### config.mk
export PLATFORM = ihp-sg13g2
export DESIGN_NAME = rand_seq_ctrl
export DESIGN_NICKNAME = d
export VERILOG_FILES = /design/src/rtl/rand_seq_ctrl.sv
export SDC_FILE = /design/constraint.sdc
export NUM_CORES = 1
export LEC_CHECK = 0
export ABC_CLOCK_PERIOD_IN_PS = 1350
export BUFFER_PORTS_ARGS = -buffer_cell sg13g2_buf_4
export CAP_MARGIN = 40
export CORE_MARGIN = 24
export CORE_UTILIZATION = 30
export CTS_CLUSTER_SIZE = 4
export DETAILED_ROUTE_END_ITERATION = 12
export PLACE_DENSITY_LB_ADDON = 0.15
export SLEW_MARGIN = 5
export SYNTH_ARGS = -nofsm -noshare
export SYNTH_HDL_FRONTEND = slang
export SYNTH_SLANG_ARGS = --single-unit
export TNS_END_PERCENT = 20
### constraint.sdc
create_clock -name clk -period 1.35 [get_ports clk]
set_clock_uncertainty 0.15 [all_clocks]
set_input_delay 0.0675 -clock clk [delete_from_list [all_inputs] [get_ports clk]]
set_output_delay 0.0675 -clock clk [all_outputs]
set_load 0.005 [all_outputs]
### src/rtl/rand_seq_ctrl.sv
// rtl/rand_seq_ctrl.sv - four-digit random code builder driven by button presses
// Optional RAND_SEQ_DUP_REJECT_EN: reject captured digits already present in the current build.
module rand_seq_ctrl #(
  parameter int MIN_SPIN = 16,
  parameter int HOLD_CYC = 4
) (
  input  logic        clk,
  input  logic        reset,
  input  logic        start,
  input  logic        btn_press,
  input  logic        abort,
  input  logic        ack,
  input  logic [3:0]  rand_in,
  output logic        gen_stop,
  output logic [15:0] code_out,
  output logic [1:0]  digit_idx,
  output logic        busy,
  output logic        done
);

  typedef enum logic [2:0] {IDLE, SPIN, CAPTURE, HOLD, DONE} state_t;

  localparam logic [7:0] SPIN_MAX  = 8'(MIN_SPIN);
  localparam logic [7:0] HOLD_LAST = 8'(HOLD_CYC - 1);

  state_t     state;
  logic [7:0] spin_cnt;
  logic [7:0] hold_cnt;
  logic [3:0] mapped;

  // Out-of-range generator values 10..15 fold back onto 0..5.
  assign mapped = (rand_in <= 4'd9) ? rand_in : rand_in - 4'd10;

`ifdef RAND_SEQ_DUP_REJECT_EN
  logic dup;
  always_comb begin
    dup = 1'b0;
    for (int k = 0; k < 3; k++) begin
      if ((2'(k) < digit_idx) && (code_out[4*k +: 4] == mapped)) dup = 1'b1;
    end
  end
`endif

  always_ff @(posedge clk or posedge reset) begin
    if (reset) begin
      state     <= IDLE;
      gen_stop  <= 1'b1;
      code_out  <= 16'h0000;
      digit_idx <= 2'd0;
      busy      <= 1'b0;
      done      <= 1'b0;
      spin_cnt  <= 8'd0;
      hold_cnt  <= 8'd0;
    end else if (abort && state != IDLE) begin
      state     <= IDLE;
      gen_stop  <= 1'b1;
      code_out  <= 16'h0000;
      digit_idx <= 2'd0;
      busy      <= 1'b0;
      done      <= 1'b0;
      spin_cnt  <= 8'd0;
      hold_cnt  <= 8'd0;
    end else begin
      case (state)
        IDLE: begin
          if (start) begin
            state     <= SPIN;
            code_out  <= 16'h0000;
            digit_idx <= 2'd0;
            spin_cnt  <= 8'd0;
            gen_stop  <= 1'b0;
            busy      <= 1'b1;
          end
        end
        SPIN: begin
          if (spin_cnt != SPIN_MAX) spin_cnt <= spin_cnt + 8'd1;
          if (btn_press && spin_cnt == SPIN_MAX) begin
            state    <= CAPTURE;
            gen_stop <= 1'b1;
          end
        end
        CAPTURE: begin
`ifdef RAND_SEQ_DUP_REJECT_EN
          if (dup) begin
            state    <= SPIN;
            spin_cnt <= 8'd0;
            gen_stop <= 1'b0;
          end else begin
            code_out[{digit_idx, 2'b00} +: 4] <= mapped;
            hold_cnt <= 8'd0;
            state    <= HOLD;
          end
`else
          code_out[{digit_idx, 2'b00} +: 4] <= mapped;
          hold_cnt <= 8'd0;
          state    <= HOLD;
`endif
        end
        HOLD: begin
          if (hold_cnt == HOLD_LAST) begin
            hold_cnt <= 8'd0;
            if (digit_idx == 2'd3) begin
              state <= DONE;
              busy  <= 1'b0;
              done  <= 1'b1;
            end else begin
              digit_idx <= digit_idx + 2'd1;
              spin_cnt  <= 8'd0;
              gen_stop  <= 1'b0;
              state     <= SPIN;
            end
          end else begin
            hold_cnt <= hold_cnt + 8'd1;
          end
        end
        DONE: begin
          if (ack) begin
            state <= IDLE;
            done  <= 1'b0;
          end
        end
        default: state <= IDLE;
      endcase
    end
  end

endmodule
==> metrics.log, run 1 <==
[metrics] fraction of layout instances using a drive strength above 1: 17.0%
[metrics] FMAX: 0.791 GHz
[metrics] portion of netlist area occupied by mux cells: 0.971%
[metrics] main combinational cell family by area after synthesis: simple AND/OR/NAND/NOR gates
[metrics] critical path capture point type: register
[metrics] setup repair after global routing missed its margin: yes
[metrics] latest clock arrival within the worst-skew pair: 230 ps
[metrics] compound-cell area share of the yosys netlist: 16.8%
[metrics] post-route ant nets: 0
[metrics] I/O pins: 31
[metrics] final worst-path cycle share: 93.7%
[metrics] detailed placer's ending HPWL: 5.89 mm
[metrics] worst path setup slack after routing: 85.1 ps
[metrics] pin slew with the least headroom to its limit: 291 ps
[metrics] TritonCTS clock tree: done
[metrics] growth of design area from synthesis to finish: 26.2%
[metrics] starting utilization of the core area: 31.7%
[metrics] switching power share of the total: 25.0%
[metrics] Filler cells: 739
[metrics] number of maximum-capacitance constraint violations: 0
[metrics] Hold Violations, Final: 0
[metrics] internal power summed over all cells: 2.45 mW
[metrics] number of nets in the layout: 329
[metrics] number of core rows: 28
[metrics] Worst slew margin: 88.4%
[metrics] full die area: 25500 sq um
[metrics] endpoint required time on the critical path: 1300 ps
[metrics] final instance area: 4710 sq um
[metrics] proportion of synthesized chip area in sequential cells: 52.5%
[metrics] final count of pins violating max slew: 0
[metrics] class of the tightest hold or removal check: in2reg
[metrics] part of the total power dissipated in sequential elements: 57.1%
[metrics] maximum count of clock buffers along a single path: 2
[metrics] total power divided by cell area: 694 nW/um^2
[metrics] Placement Setup Slack: 19.6 ps
[metrics] vias in the first global route: 2025
[metrics] number of remaining DRC errors: 0
[metrics] Placed Area: 4460 sq um
[metrics] maximum level of the CTS H-tree: 3
[metrics] cell breakdown of the critical path: dlygate4sd3_1, buf_4, nor2_2, buf_1, nand2_1, o21ai_1, nand2_1, o21ai_1
[metrics] startpoint types: primary input
[metrics] Crit Path Class: in2reg
[metrics] buffers added on ports: 30
[metrics] power share of the combinational group: 27.2%
[metrics] number of buffers and inverters on the critical path: 3
[metrics] instance count of the mapped netlist: 235
[metrics] post-synthesis simple-gate area fraction: 25.2%
[metrics] Slowest cell on crit path: sg13g2_dlygate4sd3_1
[metrics] wire length after detailed routing: 7.57 mm
[metrics] core area: 11800 sq um
[metrics] synthesis warning total: 1
[metrics] number of flip-flops and latches in the synthesized netlist: 40
[metrics] leading register cell type out of synthesis: sg13g2_dfrbpq_1
[metrics] Net Sw Power: 0.817 mW
[metrics] Crit path largest cell delay: 360 ps
[metrics] CTS sink cnt: 40
[metrics] critical path data arrival time: 1210 ps
[metrics] antenna cell count: 0
[metrics] root buffer cell: sg13g2_buf_4
[metrics] clock-pin slew on the worst setup and hold paths: 40 ps
[metrics] most common cell after layout, fill and taps aside: sg13g2_o21ai_1
[metrics] run status: finished clean
[metrics] inserted tap cell count: 0
[metrics] post-synthesis net count: 245
[metrics] Via-to-Cell Ratio: 6.05
[metrics] total overflow reported by the global router: 0
[metrics] post-synthesis area per instance: 15.9 sq um
[metrics] Die Y: 160 microns
[metrics] number of max-fanout violations in the final report: 0
[metrics] shortest clock period the worst path allows after layout: 1260 ps
[metrics] distinct cell type count after synthesis: 28
[metrics] Inserted Clock Buffers: 9
[metrics] total standard cell area after synthesis: 3740 sq um
[metrics] placer congestion estimate: 0.514
[metrics] chip width: 160 microns
[metrics] worst vdd rail ir drop: 11.2 mV
[metrics] most frequent cells in the layout: sg13g2_o21ai_1, sg13g2_buf_4, sg13g2_dfrbpq_1, sg13g2_buf_1, sg13g2_nand2_1
[metrics] Tot GR Track Use: 4.16%
[metrics] maximum number of pins on one net before global-route repair: 9
[metrics] leakage power of the design: 467 nW
[metrics] number of DRC markers in iteration 0: 82
[metrics] overall via count from detail_route: 1918
[metrics] length of the first detailed-routing pass in iterations: 4
[metrics] kind of cell adding the most delay to the critical path: buffers and inverters
[metrics] Avg WL per Cell: 23.9 microns
[metrics] worst-path maximum fanout: 8
[metrics] final setup violation count: 0
[metrics] xor/xnor share of the synthesized area: 1.94%
[metrics] first-pass GRT wire length: 12.0 mm
[metrics] power share of the clock group: 15.7%
[metrics] number of antenna violations at the first check in global routing: 0
-- per-stage QoR --
step                setup TNS [ps]  hold WS, ps  instances  utilization [%]  power, mW
detailed placement               0          129        301             37.9       2.74
global route                 -2.71         37.0        317             40.0       3.46
global placement                 0          127        301             37.9       2.75
CTS                              0         8.97        314             39.5       3.27
finish                           0         20.5        317             40.0       3.27
floorplan                        0         44.9        235                -       2.37
-- repair_timing --
| item | CTS | global route |
|---|---|---|
| hold buffers | 4 | 0 |
| hold endpoints to repair | 10 | 0 |
| setup endpoints to repair | 0 | 32 |
| setup buffers | 0 | 3 |
| gates resized for setup | 0 | 7 |
-- worst min-delay path, stage by stage --
cell            delay (ps)
sg13g2_buf_4            60
sg13g2_nand3_1          30
sg13g2_buf_1           130
sg13g2_o21ai_1          70
-- state kept, by name (all words and copies together), names as in the netlist --
signal     count
busy           1
code_out      16
digit_idx      2
done           1
gen_stop       1
hold_cnt       8
spin_cnt       8
state          3
-- power groups by stage --
stage	Clock, mW	Combinational (mW)	Sequential (mW)
floorplan	0	0.502	1.87
global placement	0	0.866	1.88
detailed placement	0	0.854	1.88
CTS	0.538	0.864	1.86
global route	0.589	0.988	1.88
finish	0.514	0.888	1.87
-- path summary, 6_finish.rpt --
path	startpoint	end	slack (ps)	cells past startpoint
min in group asynchronous	reset	spin_cnt[2]$_DFFE_PP0P_	380	4
worst max register to register	spin_cnt[2]$_DFFE_PP0P_	spin_cnt[7]$_DFFE_PP0P_	90	6
worst min register to register	code_out[12]$_DFFE_PP0P_	code_out[12]$_DFFE_PP0P_	140	2
max in group asynchronous	reset	hold_cnt[5]$_DFFE_PP0P_	360	5
worst min-delay path	rand_in[2]	code_out[2]$_DFFE_PP0P_	20	4
worst max-delay path	abort	code_out[6]$_DFFE_PP0P_	90	8
-- layout make-up --
cell class              instances  area, sq um  share of cell area (%)
clock buffers                   9          131                    2.77
inverters                       9         49.0                    1.04
multi-input cells             180         1700                    36.0
flip-flops and latches         40         1960                    41.6
repair buffers                 79          875                    18.6
-- Yosys cell counts, drive strengths merged (3+ instances only) --
master / count / area (sq um)
nand2: 37 / 269
a21oi: 7 / 63.5
and2: 9 / 81.6
a21o: 3 / 38.1
nor2b: 4 / 36.3
nand2b: 9 / 81.6
dfrbpq: 40 / 1960
nor2: 18 / 134
nand3: 14 / 127
a221oi: 4 / 58.1
or2: 4 / 36.3
inv: 9 / 49.0
nand4: 3 / 32.7
xor2: 5 / 72.6
a22oi: 4 / 43.4
buf: 6 / 49.0
o21ai: 47 / 426
-- layer usage --
layer,wire length (microns),track usage (%),up-vias,part of all wire (%)
Metal5,0,0,-,0
Metal3,3870,7.53,32,51
Metal2,3550,9.26,867,47
Metal1,-,-,1019,-
Metal4,145,0,0,1.9
-- cells by family (layout without fill, tap and decap cells) --
kind of cell | Yosys count | in the layout
AO/OA/AOI/OAI | 65 | 65
XOR/XNOR | 5 | 5
buffers and inverters | 15 | 97
flip-flops | 40 | 40
multiplexers | 2 | 2
AND/OR/NAND/NOR | 108 | 108
Note: power is estimated with default switching activity, not from simulation.
==> inputs of run 2 (changes only) <==
--- a/config.mk
+++ b/config.mk
@@ -6,12 +6,13 @@
 export NUM_CORES = 1
 export LEC_CHECK = 0
 export ABC_CLOCK_PERIOD_IN_PS = 1350
-export BUFFER_PORTS_ARGS = -buffer_cell sg13g2_buf_4
 export CAP_MARGIN = 40
 export CORE_MARGIN = 24
 export CORE_UTILIZATION = 30
 export CTS_CLUSTER_SIZE = 4
 export DETAILED_ROUTE_END_ITERATION = 12
+export DONT_BUFFER_PORTS = 1
+export HOLD_SLACK_MARGIN = 0.06
 export PLACE_DENSITY_LB_ADDON = 0.15
 export SLEW_MARGIN = 5
 export SYNTH_ARGS = -nofsm -noshare
==> metrics.log, run 2 (same netlist as run 1, synthesis figures left out) <==
[metrics] Worst slew margin: 87.4%
[metrics] chip width: 160 microns
[metrics] latest clock arrival within the worst-skew pair: 230 ps
[metrics] pin slew with the least headroom to its limit: 316 ps
[metrics] most frequent cells in the layout: sg13g2_o21ai_1, sg13g2_dfrbpq_1, sg13g2_nand2_1
[metrics] starting utilization of the core area: 31.7%
[metrics] part of the total power dissipated in sequential elements: 57.9%
[metrics] Reg2Reg Depth: 5
[metrics] leakage power of the design: 480 nW
[metrics] Crit path largest cell delay: 220 ps
[metrics] hold slack: -231 ps
[metrics] maximum number of pins on one net before global-route repair: 12
[metrics] shortest clock period the worst path allows after layout: 1320 ps
[metrics] number of buffers and inverters on the critical path: 0
[metrics] first-pass GRT wire length: 11.9 mm
[metrics] maximum level of the CTS H-tree: 3
[metrics] antenna cell count: 0
[metrics] instance count on the critical path: 5
[metrics] number of core rows: 28
[metrics] placer congestion estimate: 0.512
[metrics] buffers added on ports: 0
[metrics] max FFs per register: 16
[metrics] number of DRC markers in iteration 0: 50
[metrics] Placement Setup Slack: -23.7 ps
[metrics] most common cell after layout, fill and taps aside: sg13g2_o21ai_1
[metrics] number of max-fanout violations in the final report: 0
[metrics] I/O pins: 31
[metrics] total overflow reported by the global router: 0
[metrics] final setup violation count: 0
[metrics] inserted tap cell count: 0
[metrics] setup repair after global routing missed its margin: yes
[metrics] Tot GR Track Use: 4.21%
[metrics] wire length after detailed routing: 7.68 mm
[metrics] worst vdd rail ir drop: 6.61 mV
[metrics] final count of pins violating max slew: 0
[metrics] number of nets in the layout: 302
[metrics] critical path capture point type: register
[metrics] endpoint required time on the critical path: 1320 ps
[metrics] registers with the highest flip-flop counts: code_out (16), hold_cnt (8), spin_cnt (8)
[metrics] failing checks: hold timing
[metrics] total power: 3.23 mW
[metrics] power share of the clock group: 15.9%
[metrics] number of placed instances with taps included: 268
[metrics] Crit Path Class: reg2reg
[metrics] run status: complete, but fails checks
[metrics] detailed placer's ending HPWL: 5.86 mm
[metrics] post-route ant nets: 0
[metrics] number of maximum-capacitance constraint violations: 0
[metrics] power share of the combinational group: 26.2%
[metrics] class of the tightest hold or removal check: in2reg
[metrics] worst path setup slack after routing: 25.1 ps
[metrics] number of antenna violations at the first check in global routing: 0
[metrics] Hold Violations, Final: 10
[metrics] length of the first detailed-routing pass in iterations: 4
[metrics] hold bufs inserted after CTS: 8
[metrics] worst-path maximum fanout: 3
[metrics] Avg WL per Cell: 26.5 microns
[metrics] TritonCTS clock tree: done
[metrics] Die Y: 160 microns
[metrics] root buffer cell: sg13g2_buf_4
[metrics] Net Sw Power: 0.813 mW
[metrics] maximum count of clock buffers along a single path: 2
[metrics] Cell Count, Final, Fillers Out: 290
[metrics] core area: 11800 sq um
[metrics] final worst-path cycle share: 98.1%
[metrics] vias in the first global route: 1861
[metrics] switching power share of the total: 25.2%
[metrics] Via-to-Cell Ratio: 6.21
[metrics] kind of cell adding the most delay to the critical path: simple AND/OR/NAND/NOR gates
[metrics] FMAX: 0.755 GHz
[metrics] overall via count from detail_route: 1801
[metrics] largest register by flop count: code_out
[metrics] clock-pin slew on the worst setup and hold paths: 50 ps
[metrics] fraction of layout instances using a drive strength above 1: 10.3%
[metrics] growth of design area from synthesis to finish: 16.8%
[metrics] internal power summed over all cells: 2.41 mW
[metrics] CTS sink cnt: 40
[metrics] total power divided by cell area: 739 nW/um^2
[metrics] worst hold path stage count: 1
[metrics] cell breakdown of the critical path: or4_1, nor4_2, a21o_1, nand3_1, mux2_1
[metrics] Slowest cell on crit path: sg13g2_or4_1
[metrics] Inserted Clock Buffers: 9
[metrics] full die area: 25500 sq um
[metrics] startpoint types: register
[metrics] critical path data arrival time: 1290 ps
[metrics] number of remaining DRC errors: 0
run 2: cell types whose count changed in the layout (fill, tap and decap cells not counted):
cell	before	now
sg13g2_dfrbpq_2	2	3
sg13g2_nor2b_1	4	3
sg13g2_buf_4	40	15
sg13g2_nor2b_2	0	1
sg13g2_buf_8	2	1
sg13g2_buf_1	38	33
sg13g2_dfrbpq_1	38	37
sg13g2_and2_1	8	9
sg13g2_dlygate4sd3_1	4	8
sg13g2_and2_2	1	0
sg13g2_nand2_1	37	36
sg13g2_nand2_2	0	1
run 2: stage by stage:
step	instance area, sq um	TNS [ps]	util (%)	hold slack, ps
after floorplan	3740	0	-	44.9
after global placement	4000	-43.8	34.0	30.3
after detailed placement	4000	-38.0	34.0	11.8
after CTS	4280	0	36.3	-227
after global routing	4360	-112	37.0	-238
final	4360	0	37.0	-231
run 2: power groups by stage:
stage / Clock (mW) / Combinational [mW] / Sequential, mW
finish: 0.513 / 0.846 / 1.87
global route: 0.582 / 0.936 / 1.88
CTS: 0.529 / 0.784 / 1.87
detailed placement: 0 / 0.747 / 1.89
global placement: 0 / 0.755 / 1.88
floorplan: 0 / 0.502 / 1.87
run 2: path summary, 6_finish.rpt:
| path | endpoint | slack [ps] | from |
|---|---|---|---|
| min in group asynchronous | spin_cnt[3]$_DFFE_PP0P_ | 240 | reset |
| hold reg to reg | code_out[12]$_DFFE_PP0P_ | 150 | code_out[12]$_DFFE_PP0P_ |
| hold / removal | hold_cnt[1]$_DFFE_PP0P_ | -230 | abort |
| setup reg to reg | state[0]$_DFFE_PP0P_ | 30 | spin_cnt[2]$_DFFE_PP0P_ |
| max in group asynchronous | code_out[1]$_DFFE_PP0P_ | 370 | reset |
| setup / recovery | state[0]$_DFFE_PP0P_ | 30 | spin_cnt[2]$_DFFE_PP0P_ |
run 2: what timing repair did:
action	in CTS	in global routing
gates resized for setup	2	7
setup buffers	0	5
endpoints found under the hold margin	27	14
pin swaps	1	7
endpoints found under the setup margin	7	34
run 2: per-layer routing:
metal   up-vias  global-route usage, %  wire (microns)
Metal2      827                   9.78            3780
Metal1      965                      -               -
Metal3        9                   7.32            3830
Metal4        0                      0              65
Metal5        -                      0               0
run 2: area by class of cell:
cell class | instances | area (sq um)
fillers | 767 | 7420
flip-flops and latches | 40 | 1970
multi-input cells | 180 | 1700
repair buffers | 52 | 517
clock buffers | 9 | 131
inverters | 9 | 49.0
run 2: worst register-to-register path, delay by kind of cell (launching register included):
| kind | cells | stage delay, ps |
|---|---|---|
| AO/OA/AOI/OAI | 1 | 180 |
| flip-flops | 1 | 180 |
| multiplexers | 1 | 180 |
| AND/OR/NAND/NOR | 3 | 530 |
==> inputs of run 3 (changes only) <==
--- a/config.mk
+++ b/config.mk
@@ -7,7 +7,7 @@
 export LEC_CHECK = 0
 export ABC_CLOCK_PERIOD_IN_PS = 1350
 export CAP_MARGIN = 40
-export CORE_MARGIN = 24
+export CORE_ASPECT_RATIO = 1.25
 export CORE_UTILIZATION = 30
 export CTS_CLUSTER_SIZE = 4
 export DETAILED_ROUTE_END_ITERATION = 12
==> metrics.log, run 3 (same netlist as run 1, synthesis figures left out) <==
[metrics] wire length after detailed routing: 7.57 mm
[metrics] number of remaining DRC errors: 0
[metrics] setup repair after global routing missed its margin: yes
[metrics] total power divided by cell area: 744 nW/um^2
[metrics] failing checks: hold timing
[metrics] final worst-path cycle share: 94.2%
[metrics] Placement Setup Slack: 35.8 ps
[metrics] Placed Area: 3980 sq um
[metrics] setup slack of the most critical reg-to-reg path: 80 ps
[metrics] chip width: 135 microns
[metrics] most frequent cells in the layout: sg13g2_o21ai_1, sg13g2_nand2_1, sg13g2_dfrbpq_1
[metrics] hold bufs inserted after CTS: 8
[metrics] number of nets in the layout: 294
[metrics] class of the tightest hold or removal check: in2reg
[metrics] maximum number of pins on one net before global-route repair: 12
[metrics] number of maximum-capacitance constraint violations: 0
[metrics] I/O pins: 31
[metrics] Filler cells: 801
[metrics] overall via count from detail_route: 1827
[metrics] number of antenna violations at the first check in global routing: 0
[metrics] Avg WL per Cell: 26.8 microns
[metrics] full die area: 21500 sq um
[metrics] detailed placer's ending HPWL: 5.84 mm
[metrics] Tot GR Track Use: 5.12%
[metrics] largest register by flop count: code_out
[metrics] footprint of the multi-input gates: 1700 sq um
[metrics] worst path setup slack after routing: 77.8 ps
[metrics] buffers added on ports: 0
[metrics] length of the first detailed-routing pass in iterations: 4
[metrics] Slowest cell on crit path: sg13g2_dfrbpq_2
[metrics] vias in the first global route: 1855
[metrics] pin slew with the least headroom to its limit: 334 ps
[metrics] latest clock arrival within the worst-skew pair: 230 ps
[metrics] Metal2 WL: 3.99 mm
[metrics] kind of cell adding the most delay to the critical path: compound AO/OA/AOI/OAI gates
[metrics] post-route ant nets: 0
[metrics] cell type with the highest occurrence count on the critical path: sg13g2_o21ai_1
[metrics] maximum level of the CTS H-tree: 3
[metrics] startpoint types: register
[metrics] final instance area: 4270 sq um
[metrics] worst-path maximum fanout: 8
[metrics] inserted tap cell count: 0
[metrics] fraction of layout instances using a drive strength above 1: 8.87%
[metrics] final count of pins violating max slew: 0
[metrics] max FFs per register: 16
[metrics] Hold Violations, Final: 11
[metrics] leakage power of the design: 497 nW
[metrics] Via-to-Cell Ratio: 6.48
[metrics] Crit path largest cell delay: 210 ps
[metrics] CTS sink cnt: 40
[metrics] cell breakdown of the critical path: buf_4, nor2_1, buf_1, a22oi_1, o21ai_1, nand2_1, o21ai_1
[metrics] total power: 3.18 mW
[metrics] TritonCTS clock tree: done
[metrics] critical path capture point type: register
[metrics] Inserted Clock Buffers: 9
[metrics] hold slack: -226 ps
[metrics] registers with the highest flip-flop counts: code_out (16), hold_cnt (8), spin_cnt (8)
[metrics] Metal4 wirelength from detailed routing: 299 microns
[metrics] critical path data arrival time: 1220 ps
[metrics] worst vdd rail ir drop: 4.70 mV
[metrics] Finished Core Util: 35.5%
[metrics] clock-pin slew on the worst setup and hold paths: 50 ps
[metrics] root buffer cell: sg13g2_buf_4
[metrics] total overflow reported by the global router: 0
[metrics] placer congestion estimate: 0.466
[metrics] final setup violation count: 0
[metrics] first-pass GRT wire length: 12.0 mm
[metrics] Worst slew margin: 86.7%
[metrics] starting utilization of the core area: 31.1%
[metrics] detailed-routed wire length on Metal3: 3.28 mm
[metrics] run status: complete, but fails checks
[metrics] number of buffers and inverters on the critical path: 2
[metrics] Die Y: 160 microns
[metrics] growth of design area from synthesis to finish: 14.3%
[metrics] most common cell after layout, fill and taps aside: sg13g2_o21ai_1
[metrics] core area: 12000 sq um
[metrics] number of max-fanout violations in the final report: 0
[metrics] final setup TNS: 0 ps
[metrics] antenna cell count: 0
[metrics] Crit Path Class: reg2reg
[metrics] endpoint required time on the critical path: 1300 ps
[metrics] FF+latch area: 1970 sq um
[metrics] FMAX: 0.786 GHz
[metrics] shortest clock period the worst path allows after layout: 1270 ps
[metrics] maximum count of clock buffers along a single path: 2
[metrics] number of DRC markers in iteration 0: 69
[metrics] number of core rows: 32
[run 3: changes by cell type in the layout (fill, tap and decap cells not counted), sizes merged]
cell	previous run	this run
dlygate4sd2	0	1
dlygate4sd3	8	7
buf	53	45
[run 3: path summary, 6_finish.rpt]
kind	start	endpoint	depth (start not counted)
max	state[1]$_DFFE_PP0P_	code_out[13]$_DFFE_PP0P_	7
min	abort	hold_cnt[1]$_DFFE_PP0P_	1
max reg2reg	state[1]$_DFFE_PP0P_	code_out[13]$_DFFE_PP0P_	7
min reg2reg	code_out[6]$_DFFE_PP0P_	code_out[6]$_DFFE_PP0P_	2
max in group asynchronous	reset	code_out[11]$_DFFE_PP0P_	4
min in group asynchronous	reset	state[2]$_DFFE_PP0P_	2
[run 3: repair_timing]
action | 4_1_cts | 5_1_grt
setup buffers | 0 | 0
hold endpoints to repair | 27 | 12
setup endpoints to repair | 0 | 33
resized for setup | 0 | 10
[run 3: power by group]
group | total (mW) | internal (mW) | switching [mW]
registers | 1.86 | 1.79 | 0.0672
logic | 0.805 | 0.341 | 0.464
clock network | 0.509 | 0.244 | 0.265
[run 3: through the flow]
| stage | std cells | hold slack, ps |
|---|---|---|
| global route | 282 | -234 |
| floorplan | 235 | 44.9 |
| global placement | 265 | 30.3 |
| CTS | 282 | -225 |
| detailed placement | 265 | 14.9 |
| finish | 282 | -226 |
[run 3: layout make-up]
cell class                      count  share of cell area [%]
Inverter                            9                    1.15
Clock buffer                        9                    3.06
Sequential cell                    40                    46.0
Timing Repair Buffer               44                    9.98
Multi-Input combinational cell    180                    39.8
[run 3: routing by layer]
metal,share of wire (%),global-route usage [%],vias up
Metal5,0,0,-
Metal3,43,7.94,44
Metal4,4.0,0.211,0
Metal1,-,-,948
Metal2,53,12.8,835
